`config.mk`:
```
export PLATFORM = asap7
export DESIGN_NAME = icache_refill_ctrl
export DESIGN_NICKNAME = d
export VERILOG_FILES = /design/src/rtl/icache_refill_ctrl_pkg.sv /design/src/rtl/icache_refill_ctrl_wrap4_addr_gen.sv /design/src/rtl/icache_refill_ctrl.sv
export SDC_FILE = /design/constraint.sdc
export NUM_CORES = 1
export LEC_CHECK = 0
export BUFFER_PORTS_ARGS = -buffer_cell BUFx2_ASAP7_75t_R
export CAP_MARGIN = 25
export CORE_AREA = 1.5 1.5 18.7 18.9
export CORNER = TC
export DETAILED_ROUTE_END_ITERATION = 10
export DIE_AREA = 0 0 20.2 20.4
export PLACE_DENSITY = 0.74
export SYNTH_ARGS = -nofsm -noshare
export SYNTH_HDL_FRONTEND = slang
export SYNTH_SLANG_ARGS = --single-unit
```
`constraint.sdc`:
```
# times in ps, capacitances in fF
create_clock -name clk -period 358 [get_ports clk]
set_clock_uncertainty 5 [all_clocks]
set_input_delay 71.6 -clock clk [delete_from_list [all_inputs] [get_ports clk]]
set_output_delay 71.6 -clock clk [all_outputs]
set_load 1 [all_outputs]
```
`src/rtl/icache_refill_ctrl_pkg.sv`:
```
// icache_refill_ctrl_pkg: shared AHB encodings and refill FSM states for the I-cache refill controller
// Contents: htrans_t (AHB transfer type), burst_t (AHB burst type), HSIZE_WORD, refill_state_t
package icache_refill_ctrl_pkg;

    typedef enum logic [1:0] {
        HT_IDLE   = 2'b00,
        HT_NONSEQ = 2'b10,
        HT_SEQ    = 2'b11
    } htrans_t;

    typedef enum logic [2:0] {
        BURST_SINGLE = 3'b000,
        BURST_WRAP4  = 3'b010
    } burst_t;

    localparam logic [2:0] HSIZE_WORD = 3'b010;

    typedef enum logic [2:0] {
        ST_IDLE,
        ST_ADDR,
        ST_BURST,
        ST_FILL,
        ST_ERR
    } refill_state_t;

endpackage

```
`src/rtl/icache_refill_ctrl_wrap4_addr_gen.sv`:
```
// icache_refill_ctrl_wrap4_addr_gen: wrapped WRAP4 beat address and line word slot
// Ports: word_addr (request address [31:2]), beat (0..3) -> addr (byte address of beat), slot (line word of beat)
module icache_refill_ctrl_wrap4_addr_gen (
    input  logic [29:0] word_addr,
    input  logic [1:0]  beat,
    output logic [31:0] addr,
    output logic [1:0]  slot
);

    // 2-bit add wraps within the 16-byte line
    assign slot = word_addr[1:0] + beat;
    assign addr = {word_addr[29:2], slot, 2'b00};

endmodule

```
`src/rtl/icache_refill_ctrl.sv`:
```
// icache_refill_ctrl: I-cache miss refill sequencer issuing critical-word-first AHB WRAP4 read bursts
// Ports: clk/rst (sync, active-high); req_valid/req_ready/req_addr miss request handshake;
//        fill_valid/fill_index/fill_tag/fill_line completed line; crit_valid/crit_data critical word;
//        err_valid aborted refill; haddr/htrans/hburst/hsize/hwrite/hready/hrdata/hresp AHB-Lite master.
// Config: define ICACHE_CRIT_WORD_FWD_EN to forward beat-0 data on crit_valid/crit_data.
module icache_refill_ctrl
    import icache_refill_ctrl_pkg::*;
#(
    parameter int CACHE_SIZE = 8192,
    parameter int CACHE_LINE = 128,
    localparam int IDX_W = $clog2(CACHE_SIZE * 8 / CACHE_LINE),
    localparam int TAG_W = 32 - IDX_W - 4
) (
    input  logic             clk,
    input  logic             rst,
    input  logic             req_valid,
    output logic             req_ready,
    input  logic [31:0]      req_addr,
    output logic             fill_valid,
    output logic [IDX_W-1:0] fill_index,
    output logic [TAG_W-1:0] fill_tag,
    output logic [127:0]     fill_line,
    output logic             crit_valid,
    output logic [31:0]      crit_data,
    output logic             err_valid,
    output logic [31:0]      haddr,
    output logic [1:0]       htrans,
    output logic [2:0]       hburst,
    output logic [2:0]       hsize,
    output logic             hwrite,
    input  logic             hready,
    input  logic [31:0]      hrdata,
    input  logic             hresp
);

    refill_state_t state, state_nxt;
    logic [29:0]  base;
    logic [1:0]   cnt;
    logic [127:0] line;
    logic [1:0]   a_beat;
    logic [31:0]  wrap_addr;
    logic [1:0]   a_slot_unused;
    logic [31:0]  d_addr_unused;
    logic [1:0]   d_slot;
    logic         capture;
    logic         err_hit;
    logic         unused_addr_lsb;

    assign unused_addr_lsb = ^req_addr[1:0];

    // In BURST, cnt is the data beat in flight and cnt+1 the address beat on the bus
    assign a_beat  = (state == ST_ADDR) ? 2'd0 : cnt + 2'd1;
    assign capture = (state == ST_BURST) && hready;
    assign err_hit = (state == ST_BURST) && hresp && !hready;

    icache_refill_ctrl_wrap4_addr_gen u_addr_gen (
        .word_addr (base),
        .beat      (a_beat),
        .addr      (wrap_addr),
        .slot      (a_slot_unused)
    );

    icache_refill_ctrl_wrap4_addr_gen u_slot_gen (
        .word_addr (base),
        .beat      (cnt),
        .addr      (d_addr_unused),
        .slot      (d_slot)
    );

    assign hsize      = HSIZE_WORD;
    assign hwrite     = 1'b0;
    assign fill_line  = line;
    assign fill_index = base[IDX_W+1:2];
    assign fill_tag   = base[29:IDX_W+2];

    always_comb begin
        state_nxt  = state;
        req_ready  = 1'b0;
        htrans     = HT_IDLE;
        haddr      = '0;
        hburst     = BURST_SINGLE;
        fill_valid = 1'b0;
        err_valid  = 1'b0;
        case (state)
            ST_IDLE: begin
                req_ready = 1'b1;
                if (req_valid) state_nxt = ST_ADDR;
            end
            ST_ADDR: begin
                htrans = HT_NONSEQ;
                haddr  = wrap_addr;
                hburst = BURST_WRAP4;
                if (hready) state_nxt = ST_BURST;
            end
            ST_BURST: begin
                // first error cycle cancels the next transfer
                htrans    = (err_hit || cnt == 2'd3) ? HT_IDLE : HT_SEQ;
                haddr     = wrap_addr;
                hburst    = BURST_WRAP4;
                state_nxt = err_hit ? ST_ERR : (hready && cnt == 2'd3) ? ST_FILL : ST_BURST;
            end
            ST_FILL: begin
                fill_valid = 1'b1;
                state_nxt  = ST_IDLE;
            end
            ST_ERR: begin
                err_valid = hready;
                if (hready) state_nxt = ST_IDLE;
            end
            default: state_nxt = ST_IDLE;
        endcase
    end

    always_ff @(posedge clk) begin
        if (rst) begin
            state <= ST_IDLE;
            base  <= '0;
            cnt   <= '0;
            line  <= '0;
        end else begin
            state <= state_nxt;
            if (req_ready && req_valid) base <= req_addr[31:2];
            if (state == ST_ADDR) cnt <= '0;
            else if (capture) cnt <= cnt + 2'd1;
            if (capture) line[{d_slot, 5'b0} +: 32] <= hrdata;
        end
    end

`ifdef ICACHE_CRIT_WORD_FWD_EN
    always_ff @(posedge clk) begin
        if (rst) begin
            crit_valid <= 1'b0;
            crit_data  <= '0;
        end else begin
            crit_valid <= capture && cnt == 2'd0;
            if (capture && cnt == 2'd0) crit_data <= hrdata;
        end
    end
`else
    assign crit_valid = 1'b0;
    assign crit_data  = '0;
`endif

endmodule

```
Word-level counts from Yosys, hierarchy flattened --
Cells that the tools add are included.
Storage, ports and cells: register bits after elaboration 163, input port bits 69, word-level logic and storage cells 44
Cells by class: add/sub/neg operators 4, equality and inequality tests 8, shifts and indexed selects 2, muxes and demuxes 15, reductions and logical operators 11
Operator list (number):
- 128-bit bitwise mux | 1
- 32-bit by 9-bit variable shift with 128-bit output (first input constant) | 1
- 32-bit by 9-bit indexed part select with 128-bit output | 1
- 32-bit 2-to-1 mux | 1
- 3-bit 2-to-1 mux | 4
- 3-bit case mux with 4 select lines | 1
- 7-bit negator with 9-bit output | 1
- 3-bit by 2-bit equality test with 1-bit output (second input constant) | 2
- 2-bit 2-to-1 mux | 3
- 2-bit != test (second input constant) | 3
- 1-bit logical AND | 5
- 2-bit adder | 2
- 1-bit 2-to-1 mux | 4
- 2-bit case mux with 2 select lines | 1
- 2-bit OR reduction | 2
- 3-bit by 1-bit equality test with 1-bit output (second input constant) | 1
- 3-bit equality test (second input constant) | 1
- 3-bit zero test | 1
- 3-bit AND reduction | 1
- 2-bit by 1-bit adder with 2-bit output (second input constant) | 1
- 2-bit equality test (second input constant) | 1
- 1-bit zero test | 1
- 1-bit logical OR | 1

Depth between registers and ports, before layout --
Gate-level depths: netlist of run 1.
depth in word-level cells 6, depth in mapped cells 7, depth with buffers taken out 4

Modules after synthesis --
Synthesis of run 1 repeated with hierarchy kept, for this count alone.
Unflattened totals: cells, all modules 965, area total of the unflattened synthesis 115.896 µm²
Modules (own cells, without submodules):
- icache_refill_ctrl | times used 1, cells an instance 891, area an instance 109.948 µm², sequential area each 47.531 µm²
- icache_refill_ctrl_wrap4_addr_gen | times used 2, cells an instance 37, area an instance 2.974 µm², sequential area each 0.000 µm²

Least setup slack after synthesis of run 1 --
No wires, ideal clock.
path kind register to output, start reg state[1], end out haddr[12], arrival time 209.1 ps, data required time 281.4 ps, path slack 72.3 ps, cell stages (with the launch flop) 6, path buffers 3, cells stage by stage DFFHQNx1 BUFx2 XOR2x2 BUFx2 BUFx2 AND3x1
On the way: cells in the longest elaborated chain, start to end 3, elaborated cells between the ends (all ways) 4, classes of those cells eq/ne (2); mux (1); reduce/logical (1)
Ends and longest elaborated chain:
- from (decl) | line icache_refill_ctrl.sv:36 | refill_state_t state, state_nxt;
- from (signal assigned) | line icache_refill_ctrl.sv:121 | state <= state_nxt;
- 3-bit by 1-bit equality test with 1-bit output / 3-bit by 2-bit equality test with 1-bit output (equally long branches) | line icache_refill_ctrl.sv:84 | case (state)
- 2-bit OR reduction (no line) (*)
- 32-bit 2-to-1 mux (*) | line icache_refill_ctrl.sv:84
- to (decl) | line icache_refill_ctrl.sv:26 | output logic [31:0] haddr,
Mark *: on every way between the ends. The rest lies on a longest branch, timed or not.

Final worst setup path of run 1 --
start reg state[1], end out haddr[20]
The elaborated chain is that of the path after synthesis.

==> impl_metrics.tcl, run 1 <==
set metrics [dict create \
    cts_sinks 163 \
    setup_tns_ps -39.0 \
    synth_area_per_cell_um2 0.117 \
    worst-path-max-fanout 8 \
    die_w_um 20.2 \
    final-max-slew-violation-count 0 \
    vdd_ir_drop_max_mv 3.77 \
    dp.final_hpwl_um 2230 \
    power.density_mw_per_mm2 9570 \
    xor_xnor_fraction_of_synth_area 0.0127 \
    core_um2 297 \
    die_y_um 20.4 \
    diodes 0 \
    grt_remaining_overflow 0 \
    fraction_of_final_layout_cells_sized_beyond_drive_strength_1 0.430 \
    postCtsHoldBufs 0 \
    worst_slew_pin_slew_ps 195 \
    dr_total_vias 9162 \
    m3_wirelength_um 1390 \
    timing.final.ws_setup_ps -5.93 \
    postSynthCellCount 991 \
    grt_first_pass_wirelength_um 4590 \
    post-place-cells 1290 \
    fp-row-count 64 \
    drc 0 \
    count_of_filler_cells_inserted_in_the_layout 1552 \
    syn_area_um2 116 \
    synth.ff_latch_count 163 \
    final-hold-violation-count 0 \
    grt_start_max_net_pins 74 \
    clk_latency_ps 86 \
    die_area_um2 412 \
    post_drt_via_cell_ratio 6.82 \
    synth-simple-area-share 0.188 \
    max_freq_ghz 2.75 \
    dpl_worst_slack_ps 39.8 \
    gr-usage-all-layers 0.0883 \
    route.final.wire_length_um 3120 \
    power.static_leakage_nw 146 \
    firstDrtPassIters 4 \
    final.period_utilization 1.02 \
    grt_setup_unrepaired "true" \
    cts_inserted_buffers 17 \
    synth_compound_gate_area_share 0.225 \
    main_flop_type_after_synthesis "DFFHQNx1_ASAP7_75t_R" \
    number_of_non_filler_instances_in_the_completed_layout 1343 \
    max-clock-path-buffers 2 \
    cp-start-kind "flip-flop" \
    layout.area.seq_um2 47.6 \
    numPortBuffers 258 \
    area_of_the_multi_input_gates_um2 50.0 \
    starting_density 0.391 \
    synth.yosys.warnings 1 \
    io_pins 302 \
    syn2layout_area_growth_pct 20.9 \
    clkSlewWorstSetupHoldPaths_ps 19 \
    finalWeightedCongestion 0.567 \
    failed_checks "negative setup slack" \
    critical_path_class "reg2out" \
    synth_comb_area_leader "compound AO/OA/AOI/OAI gates" \
    synth-adder-area-share 0.00113 \
    mostFrequentLayoutCell "BUFx2_ASAP7_75t_R" \
    setup.worst_path.end_class "primary output" \
    slew_headroom 0.390 \
    synth_seq_area_share 0.410 \
    finish.net_count 1271 \
    tritoncts "built" \
    hp-class "in2reg" \
    drt.antenna.violating_nets 0 \
    crit_arrival_ps 287 \
    post_synth_num_cell_types 27 \
    outcome "finished, violations left" \
    worst_ep_required_time_ps 281 \
    setup_viol 8 \
    final_period_demand_of_the_worst_path_ps 364 \
    clock_tree.root_cell "BUFx4_ASAP7_75t_R" \
    mostFrequentLayoutCells "BUFx2_ASAP7_75t_R (241), INVx1_ASAP7_75t_R (170), DFFHQNx1_ASAP7_75t_R (158)" \
    via_count_of_the_first_global_routing_pass 8209 \
    wirelength_m2_um 1110 \
    m4_routed_wl_um 463 \
    max-cap-violations 0 \
    detailedRoute.firstIterationViolations 219 \
    ctsHtreeMaxLevel 4 \
    detail_route.wl_per_cell_um 2.33 \
    async_flop_share 0 \
    fin_util 0.472 \
]
power breakdown:
group	switching (mW)	internal (mW)
clock	0.237	0.251
combinational	0.148	0.123
sequential	0.00815	0.572
what timing repair did:
item	in CTS	in global routing
cloned	3	1
pin swaps	2	3
setup buffers	13	4
gates resized for setup	19	15
endpoints found under the setup margin	35	35
synthesized netlist by cell type (all sizes together), types with 4 or more instances:
| master | number | area (um2) |
|---|---|---|
| OA21 | 129 | 13.2 |
| XNOR2 | 5 | 0.831 |
| AND3 | 108 | 9.45 |
| OR2 | 4 | 0.350 |
| DFFHQN | 163 | 47.5 |
| INV | 172 | 7.52 |
| OR4 | 13 | 1.33 |
| BUF | 149 | 11.2 |
| OR3 | 55 | 4.81 |
| NAND2 | 41 | 3.59 |
| OA211 | 33 | 3.85 |
| AO21 | 40 | 3.50 |
| NOR2 | 13 | 1.14 |
| XOR2 | 4 | 0.642 |
| OAI21 | 43 | 5.02 |
| AND2 | 6 | 0.525 |
through the flow:
stage / power (mW) / area, um2 / hold slack (ps)
2_1_floorplan: 0.800 / 118 / 55.1
3_3_place_gp: 0.844 / 131 / 56.8
3_5_place_dp: 0.846 / 131 / 56.9
4_1_cts: 1.34 / 139 / 7.65
5_1_grt: 1.37 / 140 / 3.43
6_report: 1.34 / 140 / 8.88
flip-flops by register name, indices dropped and copies added, names as in the netlist:
name and count:
state 3, fill_line 128, base 30, cnt 2
routing by layer:
metal | track usage | share of wire | up-vias
M3 | 0.166 | 0.45 | 702
M6 | 0 | 0 | 0
M2 | 0.192 | 0.36 | 4779
M4 | 0.0506 | 0.15 | 154
M5 | 0.0255 | 0.049 | 0
M1 | - | - | 3527
M7 | 0 | 0 | -
worst max-delay path, cell delays in order (launching register included):
cell                  delay [ps]
DFFHQNx2_ASAP7_75t_R          76
BUFx3_ASAP7_75t_R             29
XOR2x2_ASAP7_75t_R            45
AND3x1_ASAP7_75t_R            30
BUFx3_ASAP7_75t_R             18
kinds of logic after synthesis:
| kind of cell | Yosys count |
|---|---|
| adders and majority gates | 1 |
| DFF | 163 |
| AOI/OAI and AO/OA | 249 |
| xor gates and xnor gates | 9 |
| and+or+nand+nor | 246 |
| buffers and inverters | 321 |
| other | 2 |
final timing paths:
check / from / endpoint / slack [ps] / depth (start not counted)
setup / recovery: state[1] / haddr[20] / -6 / 4
hold / removal: req_addr[2] / base[0] / 9 / 2
setup reg to reg: base[0] / fill_line[114] / 28 / 6
hold reg to reg: fill_line[105] / fill_line[105] / 57 / 2
layout make-up:
class,count,area share
inverter,172,0.0541
multi-input combinational,507,0.357
tap,128,0.0267
sequential,163,0.340
clock buffer,19,0.0280
timing repair buffer,300,0.166
clock inverter,13,0.0155
tie,41,0.0128
Note: power is estimated with default switching activity, not from simulation.
==> run 2, diff against run 1 <==
--- a/config.mk
+++ b/config.mk
@@ -7,11 +7,11 @@
 export LEC_CHECK = 0
 export BUFFER_PORTS_ARGS = -buffer_cell BUFx2_ASAP7_75t_R
 export CAP_MARGIN = 25
-export CORE_AREA = 1.5 1.5 18.7 18.9
+export CORE_AREA = 1 1 14.8 17.7
 export CORNER = TC
 export DETAILED_ROUTE_END_ITERATION = 10
-export DIE_AREA = 0 0 20.2 20.4
-export PLACE_DENSITY = 0.74
+export DIE_AREA = 0 0 15.8 18.7
+export PLACE_DENSITY = 0.9
 export SYNTH_ARGS = -nofsm -noshare
 export SYNTH_HDL_FRONTEND = slang
 export SYNTH_SLANG_ARGS = --single-unit
==> run 2 against run 1 <==
  * The flow now finishes without violations
  * Flip-flop and latch count is the same
  * Highest routed layer unchanged
  * Critical endpoint is now haddr[15]
  * Register-to-register slack lost 4 ps
  * Via count grew 0.64%
  * Largest power group unchanged
==> impl_metrics.tcl, run 2 (same netlist as run 1, synthesis figures left out) <==
set metrics [dict create \
    outcome "finished, final reports clean" \
    core_um2 227 \
    ctsHtreeMaxLevel 4 \
    detailedRoute.firstIterationViolations 216 \
    max-cap-violations 0 \
    worst_slew_pin_slew_ps 197 \
    fraction_of_final_layout_cells_sized_beyond_drive_strength_1 0.427 \
    syn2layout_area_growth_pct 20.4 \
    clk_latency_ps 84 \
    finalWeightedCongestion 0.560 \
    m4_routed_wl_um 434 \
    setup.worst_path.end_class "primary output" \
    drt.antenna.violating_nets 0 \
    post_drt_via_cell_ratio 6.92 \
    die_w_um 15.8 \
    max-clock-path-buffers 2 \
    numPortBuffers 258 \
    hp-class "in2reg" \
    final_period_demand_of_the_worst_path_ps 352 \
    post-place-cells 1284 \
    grt_start_max_net_pins 74 \
    mostFrequentLayoutCells "BUFx2_ASAP7_75t_R (250), INVx1_ASAP7_75t_R (169), DFFHQNx1_ASAP7_75t_R (158)" \
    die_area_um2 295 \
    dp.final_hpwl_um 1990 \
    io_pins 302 \
    drc 0 \
    final.period_utilization 0.983 \
    critical_path_class "reg2out" \
    postCtsHoldBufs 0 \
    fp-row-count 61 \
    m3_wirelength_um 1320 \
    fin_util 0.615 \
    clock_tree.root_cell "BUFx4_ASAP7_75t_R" \
    max_freq_ghz 2.84 \
    diodes 0 \
    final-hold-violation-count 0 \
    gr-usage-all-layers 0.110 \
    clkSlewWorstSetupHoldPaths_ps 17 \
    dr_total_vias 9221 \
    vdd_ir_drop_max_mv 3.56 \
    totalPowerFinal_mw 1.34 \
    cts_inserted_buffers 17 \
    dpl_worst_slack_ps 50.3 \
    timing.final.ws_setup_ps 5.97 \
    slew_headroom 0.384 \
    finish.net_count 1268 \
    crit_arrival_ps 275 \
    power.density_mw_per_mm2 9570 \
    final-max-slew-violation-count 0 \
    setup_viol 0 \
    rrSetupSlack_ps 23 \
    grt_setup_unrepaired "true" \
    grt_first_pass_wirelength_um 4210 \
    cts_sinks 163 \
    number_of_non_filler_instances_in_the_completed_layout 1333 \
    firstDrtPassIters 4 \
    worst-path-max-fanout 32 \
    largest_register_ff_count 128 \
    worst_ep_required_time_ps 281 \
    detail_route.wl_per_cell_um 2.09 \
    tritoncts "built" \
    cp-start-kind "flip-flop" \
    via_count_of_the_first_global_routing_pass 8597 \
    wirelength_m2_um 906 \
    mostFrequentLayoutCell "BUFx2_ASAP7_75t_R" \
    route.final.wire_length_um 2790 \
    grt_remaining_overflow 0 \
    starting_density 0.511 \
    power.static_leakage_nw 146 \
    die_y_um 18.7 \
]
run 2: per-layer routing:
| layer | vias up | share of wire | global-route usage |
|---|---|---|---|
| M1 | 3521 | - | - |
| M4 | 160 | 0.16 | 0.0599 |
| M7 | - | 0 | 0 |
| M3 | 774 | 0.47 | 0.217 |
| M5 | 0 | 0.048 | 0.0340 |
| M2 | 4766 | 0.32 | 0.228 |
| M6 | 0 | 0 | 0 |
run 2: worst max-delay path: stages (launching register included):
cell and delay, ps:
DFFHQNx2_ASAP7_75t_R 77, BUFx4f_ASAP7_75t_R 46, AND3x1_ASAP7_75t_R 38, BUFx3_ASAP7_75t_R 19
run 2: stage by stage:
stage               hold WS (ps)  TNS, ps  cell area [um2]
finish                      11.3        0              139
global route                5.60    -14.5              139
CTS                         9.71    -7.71              139
detailed placement          56.8        0              131
global placement            56.7        0              131
floorplan                   55.1        0              118
run 2: power by group:
group | leakage (nW) | total [mW] | internal [mW] | switching [mW]
Clock | 7.60 | 0.484 | 0.260 | 0.224
Combinational | 102 | 0.272 | 0.122 | 0.150
Sequential | 36.2 | 0.579 | 0.572 | 0.00699
run 2: final timing paths:
kind / startpoint / endpoint / depth (start not counted)
worst min-delay path: req_addr[3] / base[1] / 2
worst max-delay path: state[2] / haddr[15] / 3
worst min register to register: fill_line[116] / fill_line[116] / 2
worst max register to register: base[0] / fill_line[6] / 7
run 2: layout make-up:
type                    count  area, um2
inverters                 172       7.61
multi-input cells         508       50.1
repair buffers            296       23.1
clock buffers              21       4.18
well taps                 122       3.56
clock inverters            10       1.49
tie cells                  41       1.79
flip-flops and latches    163       47.6
fillers                  1088       87.3
run 2: what timing repair did:
action | 4_1_cts | 5_1_grt
gates cloned | 2 | 2
setup endpoints to repair | 34 | 26
gates resized for setup | 15 | 13
pin swaps | 1 | 6
hold endpoints to repair | 0 | 0
setup buffers | 10 | 4
==> run 3, diff against run 2 <==
--- a/config.mk
+++ b/config.mk
@@ -11,7 +11,7 @@
 export CORNER = TC
 export DETAILED_ROUTE_END_ITERATION = 10
 export DIE_AREA = 0 0 15.8 18.7
-export PLACE_DENSITY = 0.9
+export PLACE_DENSITY_LB_ADDON = 0.05
 export SYNTH_ARGS = -nofsm -noshare
 export SYNTH_HDL_FRONTEND = slang
 export SYNTH_SLANG_ARGS = --single-unit
==> run 3 against run 2 <==
  * Hold slack lost 2.4 ps
  * Die area is the same
  * Sequential share of layout area shrank 0.44 points
  * Register-to-register slack gained 5 ps
  * Sequential power is essentially flat
  * Power grew 5.4%
  * Critical path depth grew 1
  * Setup slack lost 2.6 ps
  * Combinational power is essentially flat
  * Largest power group unchanged
==> impl_metrics.tcl, run 3 (same netlist as run 1, synthesis figures left out) <==
set metrics [dict create \
    core_um2 227 \
    comb_power_share 0.196 \
    slew_headroom 0.389 \
    hp-class "in2reg" \
    setup.worst_path.end_class "primary output" \
    worst_ep_required_time_ps 281 \
    io_pins 302 \
    largest_register_ff_count 128 \
    cts_sinks 163 \
    dp.final_hpwl_um 1920 \
    power.switching_mw 0.384 \
    vdd_ir_drop_max_mv 4.04 \
    grt_setup_unrepaired "true" \
    post-place-cells 1283 \
    gr-usage-all-layers 0.110 \
    mostFrequentLayoutCell "BUFx2_ASAP7_75t_R" \
    fp-row-count 61 \
    kind_of_cell_with_the_highest_combined_delay_on_the_critical_path "flip-flops" \
    max-cap-violations 0 \
    ctsHtreeMaxLevel 4 \
    finish.net_count 1277 \
    totalPowerFinal_mw 1.41 \
    post_drt_via_cell_ratio 6.75 \
    layout.area.seq_um2 47.6 \
    final.period_utilization 0.990 \
    finalWeightedCongestion 0.545 \
    route.final.wire_length_um 2800 \
    power.static_leakage_nw 149 \
    dr_total_vias 9065 \
    starting_density 0.511 \
    sw_frac_of_total 0.273 \
    setup_tns_ps 0 \
    power.density_mw_per_mm2 9960 \
    worst-path-max-fanout 8 \
    drc 0 \
    clk_latency_ps 86 \
    diodes 0 \
    cts_inserted_buffers 17 \
    final_period_demand_of_the_worst_path_ps 355 \
    m3_wirelength_um 1290 \
    grt_first_pass_wirelength_um 4190 \
    final-max-slew-violation-count 0 \
    die_w_um 15.8 \
    die_y_um 18.7 \
    numPortBuffers 258 \
    number_of_non_filler_instances_in_the_completed_layout 1343 \
    postCtsHoldBufs 0 \
    timing.critical_path.slowest_stage_cell "DFFHQNx2_ASAP7_75t_R" \
    fraction_of_final_layout_cells_sized_beyond_drive_strength_1 0.430 \
    detail_route.wl_per_cell_um 2.08 \
    clkSlewWorstSetupHoldPaths_ps 18 \
    fin_worst_hold_slack_ps 8.92 \
    m4_routed_wl_um 348 \
    slowest_delay_ps 61 \
    worstPathCellList "BUFx2 -> XOR2x2 -> AND3x1 -> BUFx3" \
    grt_start_max_net_pins 74 \
    outcome "finished, final reports clean" \
    crit_arrival_ps 278 \
    cp-start-kind "flip-flop" \
    tritoncts "built" \
    wirelength_m2_um 1020 \
    cell_internal_pwr_mw 1.02 \
    count_of_filler_cells_inserted_in_the_layout 1254 \
    mostFrequentLayoutCells "BUFx2_ASAP7_75t_R (250), INVx1_ASAP7_75t_R (170), DFFHQNx1_ASAP7_75t_R (159)" \
    detailedRoute.firstIterationViolations 196 \
    max_freq_ghz 2.82 \
    critical_path_class "reg2out" \
    p_clk_frac 0.393 \
    area_of_the_multi_input_gates_um2 50.1 \
    final-hold-violation-count 0 \
    die_area_um2 295 \
    max-clock-path-buffers 2 \
    clock_tree.root_cell "BUFx4_ASAP7_75t_R" \
    syn2layout_area_growth_pct 21.9 \
    setup_viol 0 \
    grt_remaining_overflow 0 \
    crit_buf_inv 2 \
    via_count_of_the_first_global_routing_pass 8419 \
    firstDrtPassIters 4 \
    p_seq_frac 0.412 \
    worst_slew_pin_slew_ps 195 \
    drt.antenna.violating_nets 0 \
]
-- run 3: changes by cell type in the layout (fill, tap and decap cells not counted), moves of 2 or more --
cell / before / now
INVx5_ASAP7_75t_R: 5 / 0
BUFx3_ASAP7_75t_R: 32 / 40
BUFx24_ASAP7_75t_R: 0 / 3
INVx6_ASAP7_75t_R: 2 / 4
-- run 3: power by group through the flow --
stage          Clock, mW  Sequential, mW  Combinational, mW
2_1_floorplan          0           0.597              0.203
3_3_place_gp           0           0.601              0.241
3_5_place_dp           0           0.601              0.241
4_1_cts            0.556           0.582              0.263
5_1_grt            0.572           0.579              0.287
6_report           0.553           0.579              0.275
-- run 3: metrics by stage --
step | util | worst slack [ps] | area, um2
floorplan | - | 72.3 | 118
global placement | 0.579 | 41.3 | 131
detailed placement | 0.579 | 42.2 | 131
CTS | 0.618 | -3.04 | 140
global route | 0.623 | -7.19 | 141
finish | 0.623 | 3.40 | 141
-- run 3: what timing repair did --
item                                    in CTS  in global routing
resized for setup                           20                  6
pin swaps                                    2                  8
setup buffers                               12                 11
gates cloned                                 5                  0
endpoints found under the setup margin      34                 32
-- run 3: layer usage --
layer  part of all wire  global-route usage
M7                    0                   0
M6                    0                   0
M3                 0.46               0.210
M4                 0.12              0.0531
M2                 0.36               0.244
M5                0.053              0.0377
-- run 3: worst paths after layout --
check | start | end | slack, ps | cells after the start
min | req_addr[2] | base[0] | 9 | 2
max | state[0] | haddr[27] | 3 | 4
min reg2reg | fill_line[99] | fill_line[99] | 57 | 2
max reg2reg | base[0] | fill_line[122] | 28 | 6
-- run 3: area by class of cell --
type	instances	area share
multi-input cells	508	0.355
clock inverters	8	0.00908
well taps	122	0.0252
repair buffers	305	0.170
flip-flops and latches	163	0.337
inverters	172	0.0536
tie cells	41	0.0127
clock buffers	24	0.0374
